$ cat config.mk
export PLATFORM = ihp-sg13g2
export DESIGN_NAME = up_down_sequencer
export DESIGN_NICKNAME = d
export VERILOG_FILES = /design/src/rtl/up_down_sequencer.sv
export SDC_FILE = /design/constraint.sdc
export NUM_CORES = 1
export LEC_CHECK = 0
export CAP_MARGIN = 20
export CORE_MARGIN = 20
export CORE_UTILIZATION = 33
export DETAILED_ROUTE_END_ITERATION = 16
export DONT_BUFFER_PORTS = 1
export GPL_ROUTABILITY_DRIVEN = 0
export HOLD_SLACK_MARGIN = 0.1
export MAX_ROUTING_LAYER = Metal4
export PLACE_DENSITY_LB_ADDON = 0.25
export SLEW_MARGIN = 20
export SYNTH_ARGS = -nofsm -noshare
export SYNTH_HDL_FRONTEND = slang
export SYNTH_SLANG_ARGS = --single-unit
$ cat constraint.sdc
create_clock -name clk -period 1.3 [get_ports clk]
set_input_delay 0.195 -clock clk [delete_from_list [all_inputs] [get_ports clk]]
set_output_delay 0.195 -clock clk [all_outputs]
set_load 0.02 [all_outputs]
$ cat src/rtl/up_down_sequencer.sv
// Up/down count controller with a run-gated prescaler tick, parallel load and
// wrap-or-halt handling at the count limits.
module up_down_sequencer #(
  parameter int COUNT_WIDTH = 4,
  parameter int DIV_WIDTH   = 25,
  parameter int DIV_MAX     = 6000000 - 1
) (
  input  logic                   clk,
  input  logic                   rst,
  input  logic                   start,
  input  logic                   stop,
  input  logic                   dir_toggle,
  input  logic                   load,
  input  logic [COUNT_WIDTH-1:0] load_value,
  input  logic                   wrap_en,
  output logic [COUNT_WIDTH-1:0] count,
  output logic                   dir,
  output logic                   running,
  output logic                   tick,
  output logic                   limit
);

  typedef enum logic [1:0] {
    IDLE = 2'd0,
    RUN  = 2'd1,
    HALT = 2'd2
  } state_t;

  localparam logic [DIV_WIDTH-1:0]   DIV_TERM  = DIV_WIDTH'(DIV_MAX);
  localparam logic [DIV_WIDTH-1:0]   DIV_ONE   = {{(DIV_WIDTH-1){1'b0}}, 1'b1};
  localparam logic [COUNT_WIDTH-1:0] COUNT_ONE = {{(COUNT_WIDTH-1){1'b0}}, 1'b1};
  localparam logic [COUNT_WIDTH-1:0] COUNT_TOP = {COUNT_WIDTH{1'b1}};
  localparam logic [COUNT_WIDTH-1:0] COUNT_BOT = {COUNT_WIDTH{1'b0}};

  state_t                   state_q, state_d;
  logic [COUNT_WIDTH-1:0]   count_q, count_d;
  logic [DIV_WIDTH-1:0]     presc_q, presc_d;
  logic                     dir_q;
  logic                     limit_q, limit_d;
  logic                     at_limit;

  assign tick     = (state_q == RUN) && (presc_q == DIV_TERM);
  assign at_limit = dir_q ? (count_q == COUNT_BOT) : (count_q == COUNT_TOP);

  always_ff @(posedge clk) begin
    if (rst) begin
      state_q <= IDLE;
      count_q <= COUNT_BOT;
      presc_q <= '0;
      dir_q   <= 1'b0;
      limit_q <= 1'b0;
    end else begin
      state_q <= state_d;
      count_q <= count_d;
      presc_q <= presc_d;
      limit_q <= limit_d;
      if (dir_toggle) dir_q <= ~dir_q;
    end
  end

  // Commands are prioritised load > stop > start; a tick only acts when no
  // command claims the cycle, so a coinciding load/stop discards it.
  always_comb begin
    state_d = state_q;
    count_d = count_q;
    limit_d = 1'b0;
    presc_d = '0;
    if (load) begin
      count_d = load_value;
      state_d = IDLE;
    end else if (stop) begin
      state_d = IDLE;
    end else begin
      unique case (state_q)
        IDLE: if (start) state_d = RUN;
        RUN: begin
          if (tick) begin
            if (at_limit) begin
              limit_d = 1'b1;
              if (wrap_en) count_d = dir_q ? COUNT_TOP : COUNT_BOT;
              else         state_d = HALT;
            end else begin
              count_d = dir_q ? (count_q - COUNT_ONE) : (count_q + COUNT_ONE);
            end
          end
        end
        HALT: if (dir_toggle) state_d = RUN;
        default: state_d = IDLE;
      endcase
    end
    // The prescaler only runs while staying in RUN, so every entry starts at 0.
    if (state_q == RUN && state_d == RUN)
      presc_d = tick ? '0 : (presc_q + DIV_ONE);
  end

  assign count   = count_q;
  assign dir     = dir_q;
  assign running = (state_q == RUN);
  assign limit   = limit_q;

endmodule
### Word-level counts from Yosys, hierarchy flattened

Cells that the tools add are included.

* add/subtract/negate cells: 3
* multiply operators: 0
* div/mod/pow operators: 0
* $lt $le $gt $ge: 0
* equal/unequal tests: 7
* shift operators: 0
* mux-type cells: 18
* bitwise operators: 4
* reductions and logical operators: 9

Operators with widths (number)
* two-way mux 4 bit: 8
* adder 25 x 1 -> 25 bit, second input constant: 1
* equality test 25 x 23 -> 1 bit, second input constant: 1
* two-way mux 2 bit: 7
* one-hot mux 2 bit (3 select lines): 1
* OR reduction 5 bit: 1
* adder 4 x 1 -> 4 bit, second input constant: 1
* equality test 2 x 1 -> 1 bit, second input constant: 2
* equality test 4 bit, second input constant: 1
* logical NOT 4 bit: 1
* inverter 1 bit: 4
* AND reduction 4 bit: 1
* nonzero test 2 bit: 2
* subtractor 4 x 1 -> 4 bit, second input constant: 1
* inequality test 3 bit, second input constant: 1
* OR reduction 3 bit: 1
* equality test 2 bit, second input constant: 1
* logical AND 1 bit: 2
* logical NOT 2 bit: 1
* two-way mux 1 bit: 2
* inequality test 2 x 1 -> 1 bit, second input constant: 1

* flip-flop bits (word level): 33
* latch bits: 0
* memory bits (writable): 0
* bits in read-only memories: 0
* input bits: 11
* output and inout port bits: 8
* logic and storage cells: 46
* memories kept: 0

### Logic depth before layout (Yosys ltp)

Gate-level depths: netlist of run 1.

* depth after elaboration: 11
* depth in mapped cells: 8
* mapped depth without buffers: 5

### Least setup slack after synthesis of run 1

No wires, ideal clock.

* kind: reg2reg
* start: register presc_q[1]
* end: register count_q[0] (netlist: count[0])
* setup time: 120 ps
* arrival time: 1171 ps
* required time: 1180 ps
* path slack: 9 ps
* stages on the path, launching flop included: 8
* path buffers: 2
* period minus slack after synthesis: 1291 ps
* cell sequence: dfrbpq_1 nand4_1 buf_4 nor4_2 and4_1 buf_8 and4_1 nor4_2

* word-level cells in the longest chain between the ends: 4

Ends and longest elaborated chain
* start, declared: line 37 `logic [DIV_WIDTH-1:0] presc_q, presc_d;`
* start signal, assigned: line 55 `presc_q <= presc_d;`
* equality test 25 x 23 -> 1 bit: line 42 `assign tick = (state_q == RUN) && (presc_q == DIV_TERM);`
* logical AND 1 bit: line 42
* nonzero test 2 bit (no source line)
* AND reduction 4 bit (no source line)
* end signal, assigned: line 54 `count_q <= count_d;`
* end, declared: line 36 `logic [COUNT_WIDTH-1:0] count_q, count_d;`

No other way between the ends.
A chain may end at the register's enable or synchronous reset.

### Worst setup path after layout of run 1

* start: register presc_q[10]
* end: output port tick

* word-level cells in the longest chain between the ends: 2

Ends and longest elaborated chain
* equality test 25 x 23 -> 1 bit: line 42
* logical AND 1 bit: line 42
* end, declared: line 19 `output logic tick,`

No other way between the ends.

==> results_dict.tcl, run 1 <==
set metrics [dict create \
    status "finished, final reports clean" \
    p_switching_mw 0.308 \
    fanout_violations 0 \
    drcViolationCount 0 \
    clk_latency_ps 220 \
    cts_tree "built" \
    use_metal2_pct 9.61 \
    first_global_vias 1564 \
    clock-root-buffer "buf_4" \
    layout_commonest_cell "tiehi" \
    fmax_mhz 775 \
    swShare_pct 15.4 \
    grt_first_pass_wirelength_um 9270 \
    drive_above_1_share_pct 19.5 \
    synth_cell_types 29 \
    cts.path.max_buffers 2 \
    yosys_warnings 1 \
    dieArea_um2 20100 \
    cts_max_level 3 \
    setup_violations 0 \
    wl_per_cell_um 20.2 \
    rsz0062_at_grt "true" \
    taps 0 \
    num_vias 1569 \
    required_ps 1110 \
    start_kind "flip-flop" \
    grt_max_degree 9 \
    syn_avg_cell_area_um2 17.0 \
    holdPathStages 2 \
    grt_util_metal3_pct 7.20 \
    die_y_um 142 \
    hp-class "in2reg" \
    skew_ps 4.77 \
    rows 26 \
    min_period_over_period_pct 99.3 \
    r2r_start "presc_q[8]$_SDFF_PP0_" \
    path_max_fanout 4 \
    grt-busiest-layer "Metal2" \
    fin_nets 293 \
    seq_area_frac_synth_pct 47.4 \
    maxCapViolCount 0 \
    gr-total-overflow 0 \
    synth.cell_area_um2 3410 \
    combinationalPowerShare_pct 4.4 \
    whs_endpoint "count[2]$_SDFFE_PP0P_" \
    layout_setup_ws_ps 9.47 \
    hold_viol 0 \
    power.internal_mw 1.69 \
    worstMarginPinSlew_ps 273 \
    fin_crit_ps 1290 \
    first_iter_violations 55 \
    reg2reg_setup_slack_ps 40 \
    postRouteAntennaNets 0 \
    worstReg2RegEnd "presc_q[21]$_SDFF_PP0_" \
    synthCells 201 \
    use_metal4_pct 0.0237 \
    critical_path_class "reg2out" \
    cts.sinks 33 \
    diodes 0 \
    die_x_um 142 \
    first_pass_iters 4 \
    clk_pin_slew_worst_paths_ps 40 \
    viasPerCell 5.47 \
    dpl_worst_slack_ps -2.75 \
    initial_core_util_pct 34.3 \
    hold_slack_ps 132 \
    ys_top_cells_by_area "dfrbpq_1 (47%), nor2_1 (6.6%), xor2_1 (5.5%)" \
    antenna_found_initial 0 \
    min_from "load" \
    p_leak_nw 367 \
    port_buffers 0 \
    cts_buffers 9 \
    core_um2 9950 \
    peakVddDrop_uv 4300 \
    yosys_most_used_dff "dfrbpq_1" \
    p_per_area_nw_per_um2 469 \
    io_pins 19 \
    cp-end-kind "output pin" \
    synth_top_area_cell "dfrbpq_1" \
    worstPathArrival_ps 1100 \
    ys_ff_latch 33 \
    slew_headroom_pct 89.1 \
    startpoint "presc_q[10]$_SDFF_PP0_" \
    synth_top_cell_area_share_pct 47.4 \
    dp_hpwl_um 4280 \
    pwr-share-clk_pct 25.9 \
    syn_to_final_growth_pct 25.2 \
    grt_util_all_layers_pct 5.77 \
    pwr-share-seq_pct 69.8 \
    layout_common_cells "tiehi (33), dfrbpq_1 (28), buf_1 (27), nor2_1 (16), nor2_2 (15)" \
    r2r_cells 6 \
    wl_um 5810 \
    slew_viol_final 0 \
]
-- cells in the mapped netlist (5+ instances only) --
library cell and count:
nor2_1 31, xnor2_1 11, xor2_1 13, nand2_1 11, a21oi_1 6, nor4_1 12
and4_1 5, inv_1 7, or2_1 6, nand3_1 11, dfrbpq_1 33, nand4_1 10
and3_1 6
-- layer usage --
| metal | share of wire (%) | wire (um) |
|---|---|---|
| Metal5 | 0 | 0 |
| Metal4 | 2.6 | 151 |
| Metal3 | 47 | 2710 |
| Metal2 | 51 | 2950 |
-- what timing repair did --
action | 4_1_cts | 5_1_grt
endpoints found under the hold margin | 5 | 0
setup buffers | 6 | 8
setup endpoints to repair | 13 | 25
resized for setup | 5 | 34
pin swaps | 5 | 26
hold buffers | 4 | 0
-- how the worst max path moves through the flow --
stage / end / slack, ps / cells past startpoint
after global routing: tick / -70 / 5
after floorplan: count[0]$_SDFFE_PP0P_ / 9 / 7
after CTS: tick / -4 / 5
after global placement: presc_q[20]$_SDFF_PP0_ / -8 / 6
after detailed placement: presc_q[18]$_SDFF_PP0_ / -3 / 6
final: tick / 9 / 5
-- final cells by class --
cell class	count	area [um2]
inverters	8	45.4
flip-flops and latches	33	1630
clock buffers	9	131
tie cells	33	240
clock inverters	7	38.1
fillers	634	5680
repair buffers	43	443
multi-input cells	154	1750
-- state kept, by name, indices dropped and copies added (netlist names) --
signal / cells
dir: 1
state_q: 2
presc_q: 25
count: 4
limit: 1
-- metrics by stage --
| step | TNS (ps) | instance area (um2) | std cells | total power [mW] | util, % |
|---|---|---|---|---|---|
| floorplan | 0 | 3640 | 233 | 1.47 | - |
| global placement | -44.0 | 3740 | 253 | 1.49 | 37.6 |
| detailed placement | -8.77 | 3740 | 253 | 1.49 | 37.6 |
| CTS | -4.43 | 4050 | 279 | 2.02 | 40.7 |
| global route | -791 | 4270 | 287 | 2.08 | 42.9 |
| finish | 0 | 4270 | 287 | 2.00 | 42.9 |
-- cell families (layout without fill, tap and decap cells) --
logic type,after synthesis,count (layout),synth area share [%]
compound gates,14,14,4.47
xor+xnor,24,24,10.2
buf+inv,13,67,4.52
flops,33,33,47.4
mux,2,2,1.06
other cells,1,33,0.213
simple gates,114,114,32.1
-- worst max-delay path: stages, from the launching register on --
cell      delay, ps
dfrbpq_2        210
nand4_1         110
buf_2           110
nor4_2          140
and4_2          220
buf_8            90
-- power groups by stage --
stage | Clock, mW | Combinational [mW] | Sequential (mW)
after detailed placement | 0 | 0.0752 | 1.41
after floorplan | 0 | 0.0544 | 1.42
final | 0.518 | 0.0871 | 1.40
after global routing | 0.589 | 0.0967 | 1.39
after global placement | 0 | 0.0750 | 1.41
after CTS | 0.541 | 0.0852 | 1.39
(Power assumes the default switching activity.)
==> run 2: changes to the inputs <==
--- a/config.mk
+++ b/config.mk
@@ -14,6 +14,7 @@
 export HOLD_SLACK_MARGIN = 0.1
 export MAX_ROUTING_LAYER = Metal4
 export PLACE_DENSITY_LB_ADDON = 0.25
+export SKIP_CTS_REPAIR_TIMING = 1
 export SLEW_MARGIN = 20
 export SYNTH_ARGS = -nofsm -noshare
 export SYNTH_HDL_FRONTEND = slang
==> constraint.sdc (replaced) <==
create_clock -name clk -period 1.4 [get_ports clk]
set_input_delay 0.21 -clock clk [delete_from_list [all_inputs] [get_ports clk]]
set_output_delay 0.21 -clock clk [all_outputs]
set_load 0.02 [all_outputs]
==> run 2 against run 1 <==
The flow now finishes with violations (negative setup slack). Clock power shrank 4%. Routed wire length shrank 0.34%. Total power shrank 6.4%. Via count shrank 1.7%. Clock skew grew 6.3 ps. Worst hold slack lost 24 ps. Largest power group unchanged.
==> results_dict.tcl, run 2 (synthesized netlist as in run 1, its figures left out) <==
set metrics [dict create \
    status "complete, but fails checks" \
    failed_checks "negative setup slack" \
    start_kind "flip-flop" \
    worstMarginPinSlew_ps 420 \
    wirelength_metal2_um 2980 \
    grt_first_pass_wirelength_um 8930 \
    dpl_worst_slack_ps 13.7 \
    layout_common_cells "tiehi (33), nor2_1 (31), dfrbpq_1 (30), buf_1 (19), inv_1 (14)" \
    rsz0062_at_grt "true" \
    n_fill_cell 648 \
    taps 0 \
    die_y_um 142 \
    peakVddDrop_uv 3260 \
    fin_nets 278 \
    layout_setup_ws_ps -5.17 \
    cts.path.max_buffers 2 \
    cp-end-kind "output pin" \
    wl_per_cell_um 21.3 \
    combinationalPowerShare_pct 4.4 \
    fin_crit_ps 1410 \
    worstPathArrival_ps 1200 \
    gr-total-overflow 0 \
    required_ps 1190 \
    clk_latency_ps 230 \
    r2r_cells 8 \
    cts_buffers 9 \
    num_vias 1542 \
    rows 26 \
    largest_register_ffs 25 \
    top_register "presc_q" \
    wl_um 5790 \
    hold_slack_ps 108 \
    initial_core_util_pct 34.3 \
    pwr-share-clk_pct 26.6 \
    swShare_pct 16.3 \
    slew_viol_final 0 \
    setup_violations 1 \
    power.internal_mw 1.57 \
    path_max_fanout 5 \
    maxCapViolCount 0 \
    fanout_violations 0 \
    cts.sinks 33 \
    postRouteAntennaNets 0 \
    cts_tree "built" \
    skew_ps 11.1 \
    layout.area.seq_um2 1620 \
    route.metal4.wl_um 39 \
    cts_max_level 3 \
    die_x_um 142 \
    first_global_vias 1518 \
    hp-class "in2reg" \
    top_layer_used "Metal4" \
    clk_pin_slew_worst_paths_ps 50 \
    routed-wl-metal3_um 2760 \
    fmax_mhz 712 \
    core_um2 9950 \
    hold_viol 0 \
    min_period_over_period_pct 100 \
    antenna_found_initial 0 \
    multi_input_area_um2 1680 \
    p_switching_mw 0.305 \
    p_per_area_nw_per_um2 468 \
    grt_util_all_layers_pct 5.79 \
    drcViolationCount 0 \
    clock-root-buffer "buf_4" \
    pwr-share-seq_pct 69.0 \
    diodes 0 \
    holdPathStages 2 \
    dp_hpwl_um 4330 \
    port_buffers 0 \
    dieArea_um2 20100 \
    grt_max_degree 9 \
    syn_to_final_growth_pct 17.5 \
    p_leak_nw 380 \
    slew_headroom_pct 83.2 \
    critical_path_class "reg2out" \
    io_pins 19 \
    first_iter_violations 55 \
    viasPerCell 5.67 \
    first_pass_iters 3 \
    dpl-instance-area_um2 3690 \
    power_mw 1.87 \
    drive_above_1_share_pct 11.8 \
    design_area_um2 4000 \
    layout_commonest_cell "tiehi" \
]
run 2: changes by cell type in the layout (fill, tap and decap cells not counted), moves of 2 or more:
| cell | before | now |
|---|---|---|
| dlygate4sd3_1 | 4 | 2 |
| buf_1 | 27 | 19 |
| nor2_2 | 15 | 0 |
| dfrbpq_2 | 5 | 3 |
| dfrbpq_1 | 28 | 30 |
| buf_8 | 5 | 1 |
| nor2_1 | 16 | 31 |
run 2: path summary, 6_finish.rpt:
kind,start,endpoint,slack (ps)
hold reg to reg,presc_q[15]$_SDFF_PP0_,presc_q[15]$_SDFF_PP0_,330
hold / removal,dir_toggle,dir$_SDFFE_PP0P_,110
setup reg to reg,presc_q[3]$_SDFF_PP0_,presc_q[21]$_SDFF_PP0_,100
setup / recovery,presc_q[16]$_SDFF_PP0_,tick,-5
run 2: final cells by class:
type,instances,share of cell area (%)
Clock inverter,7,0.952
Multi-Input combinational cell,154,42.0
Clock buffer,9,3.26
Tie cell,33,5.98
Timing Repair Buffer,28,6.21
Sequential cell,33,40.5
Inverter,8,1.13
run 2: per-layer routing:
metal / GRT usage [%] / up-vias
Metal3: 6.83 / 6
Metal2: 10.2 / 701
Metal1: - / 835
Metal5: - / -
Metal4: 0 / 0
run 2: power groups by stage:
stage | combinational, mW | clock, mW | sequential (mW)
3_5_place_dp | 0.0759 | 0 | 1.31
5_1_grt | 0.0908 | 0.565 | 1.29
6_report | 0.0822 | 0.499 | 1.29
4_1_cts | 0.0763 | 0.519 | 1.29
2_1_floorplan | 0.0506 | 0 | 1.31
3_3_place_gp | 0.0744 | 0 | 1.31
run 2: through the flow:
step	util, %	cells	TNS [ps]
CTS	38.8	263	-171
global route	40.2	272	-107
floorplan	-	233	0
global placement	37.1	247	0
finish	40.2	272	-5.17
detailed placement	37.1	247	0
run 2: worst max-delay path: stages, from the launching register on:
cell and delay (ps):
dfrbpq_1 230, nand4_1 220, nor4_1 160, and4_2 260, buf_8 90
==> run 3: changes to the inputs <==
--- a/config.mk
+++ b/config.mk
@@ -6,8 +6,9 @@
 export NUM_CORES = 1
 export LEC_CHECK = 0
 export CAP_MARGIN = 20
+export CORE_ASPECT_RATIO = 0.75
 export CORE_MARGIN = 20
-export CORE_UTILIZATION = 33
+export CORE_UTILIZATION = 50
 export DETAILED_ROUTE_END_ITERATION = 16
 export DONT_BUFFER_PORTS = 1
 export GPL_ROUTABILITY_DRIVEN = 0
==> run 3 against run 2 <==
Design area decreased by 1.8%. Count of clock-buffer cells in the layout is the same. Sequential power is essentially flat. Critical path depth is the same. Clock power fell by 2%. Worst setup slack better by 95 ps. The run now ends clean. First-iteration DRC count is 22% higher. Via count shrank 1.6%. Worst hold slack gained 2.3 ps. Register-to-register slack is essentially flat. Core utilization up 21 points. Clock skew decreased by 5.3 ps.
==> results_dict.tcl, run 3 (synthesized netlist as in run 1, its figures left out) <==
set metrics [dict create \
    startpoint "presc_q[2]$_SDFF_PP0_" \
    maxCapViolCount 0 \
    routed-wl-metal3_um 2340 \
    start_kind "flip-flop" \
    die_x_um 135 \
    peakVddDrop_uv 3770 \
    worstMarginPinSlew_ps 365 \
    hold_slack_ps 110 \
    grt_util_all_layers_pct 7.55 \
    layout_common_cells "tiehi (33), nor2_1 (31), dfrbpq_1 (30), buf_1 (16), inv_1 (14)" \
    worstSetupEndpoint "tick" \
    slew_headroom_pct 85.4 \
    n_fill_cell 352 \
    first_global_vias 1554 \
    finalSetupTns_ps 0 \
    fanout_violations 0 \
    antenna_found_initial 0 \
    taps 0 \
    worstReg2RegEnd "presc_q[11]$_SDFF_PP0_" \
    rows 18 \
    cts_tree "built" \
    path_max_fanout 6 \
    cts_buffers 9 \
    power.internal_mw 1.57 \
    wirelength_metal2_um 3010 \
    fin_nets 272 \
    die_y_um 112 \
    wl_um 5500 \
    port_buffers 0 \
    route.metal4.wl_um 146 \
    r2r_cells 7 \
    status "finished, final reports clean" \
    first_iter_violations 67 \
    gr-total-overflow 0 \
    wl_per_cell_um 20.7 \
    min_period_over_period_pct 93.6 \
    hp-class "in2reg" \
    worstPathArrival_ps 1100 \
    r2r_start "presc_q[2]$_SDFF_PP0_" \
    num_vias 1518 \
    p_switching_mw 0.297 \
    critical_path_class "reg2out" \
    design_area_um2 3930 \
    required_ps 1190 \
    reg2reg_setup_slack_ps 100 \
    swShare_pct 15.9 \
    diodes 0 \
    p_per_area_nw_per_um2 474 \
    clk_pin_slew_worst_paths_ps 40 \
    core_um2 6470 \
    dp_hpwl_um 4190 \
    final_core_util_pct 60.8 \
    postRouteAntennaNets 0 \
    viasPerCell 5.71 \
    dieArea_um2 15100 \
    combinationalPowerShare_pct 4.2 \
    cts.path.max_buffers 2 \
    top_register "presc_q" \
    setup_violations 0 \
    grt_first_pass_wirelength_um 9020 \
    rsz0062_at_grt "false" \
    p_leak_nw 171 \
    clock-root-buffer "buf_4" \
    stdcell_count 266 \
    layout_commonest_cell "tiehi" \
    dpl-instance-area_um2 3690 \
    largest_register_ffs 25 \
    drive_above_1_share_pct 9.40 \
    initial_core_util_pct 52.7 \
    grt_max_degree 9 \
    skew_ps 5.75 \
    pwr-share-seq_pct 69.4 \
    pwr-share-clk_pct 26.3 \
    cts_max_level 3 \
    dp.cells 245 \
    slew_viol_final 0 \
    fin_crit_ps 1310 \
    drcViolationCount 0 \
    holdPathStages 2 \
    io_pins 19 \
    cts.sinks 33 \
    syn_to_final_growth_pct 15.4 \
    top_layer_used "Metal4" \
    first_pass_iters 4 \
    cp-end-kind "output pin" \
    fmax_mhz 763 \
    clk_latency_ps 230 \
    hold_viol 0 \
]
## run 3: changes by cell type in the layout (fill, tap and decap cells not counted)
cell    delta
buf_1      -3
nor4_2     -2
nor3_1     +2
nor3_2     -2
buf_8      +1
nor4_1     +2
buf_2      -4
## run 3: how the worst min path moves through the flow
| stage | slack [ps] | from | endpoint |
|---|---|---|---|
| final | 110 | dir_toggle | dir$_SDFFE_PP0P_ |
| after CTS | 30 | rst | count[1]$_SDFFE_PP0P_ |
| after floorplan | 270 | rst | dir$_SDFFE_PP0P_ |
| after detailed placement | 270 | rst | count[1]$_SDFFE_PP0P_ |
| after global placement | 270 | rst | dir$_SDFFE_PP0P_ |
| after global routing | 100 | dir_toggle | dir$_SDFFE_PP0P_ |
## run 3: critical path, stage by stage, from the launching register on
cell      delay (ps)
dfrbpq_2         200
nand4_1          130
buf_2            140
nor4_2           150
and4_2           250
## run 3: final cells by class
type / instances / area [um2] / area share [%]
tie cells: 33 / 240 / 6.09
inverters: 8 / 45.4 / 1.15
flip-flops and latches: 33 / 1620 / 41.2
repair buffers: 22 / 214 / 5.44
clock buffers: 9 / 131 / 3.32
clock inverters: 7 / 38.1 / 0.969
multi-input cells: 154 / 1640 / 41.8
## run 3: through the flow
step | worst slack, ps | total power [mW]
2_1_floorplan | 109 | 1.37
3_3_place_gp | 111 | 1.38
3_5_place_dp | 68.0 | 1.38
4_1_cts | -92.8 | 1.87
5_1_grt | 0.0321 | 1.93
6_report | 89.9 | 1.86
## run 3: power by group through the flow
stage	registers (mW)	logic [mW]	clock network (mW)
final	1.29	0.0787	0.491
after global routing	1.29	0.0876	0.547
after CTS	1.29	0.0732	0.504
after detailed placement	1.31	0.0727	0
after global placement	1.31	0.0719	0
after floorplan	1.31	0.0506	0
## run 3: metal layers
metal | vias up | track usage, %
Metal4 | 0 | 0.157
Metal2 | 670 | 13.9
Metal1 | 822 | -
Metal3 | 26 | 8.38
Metal5 | - | -
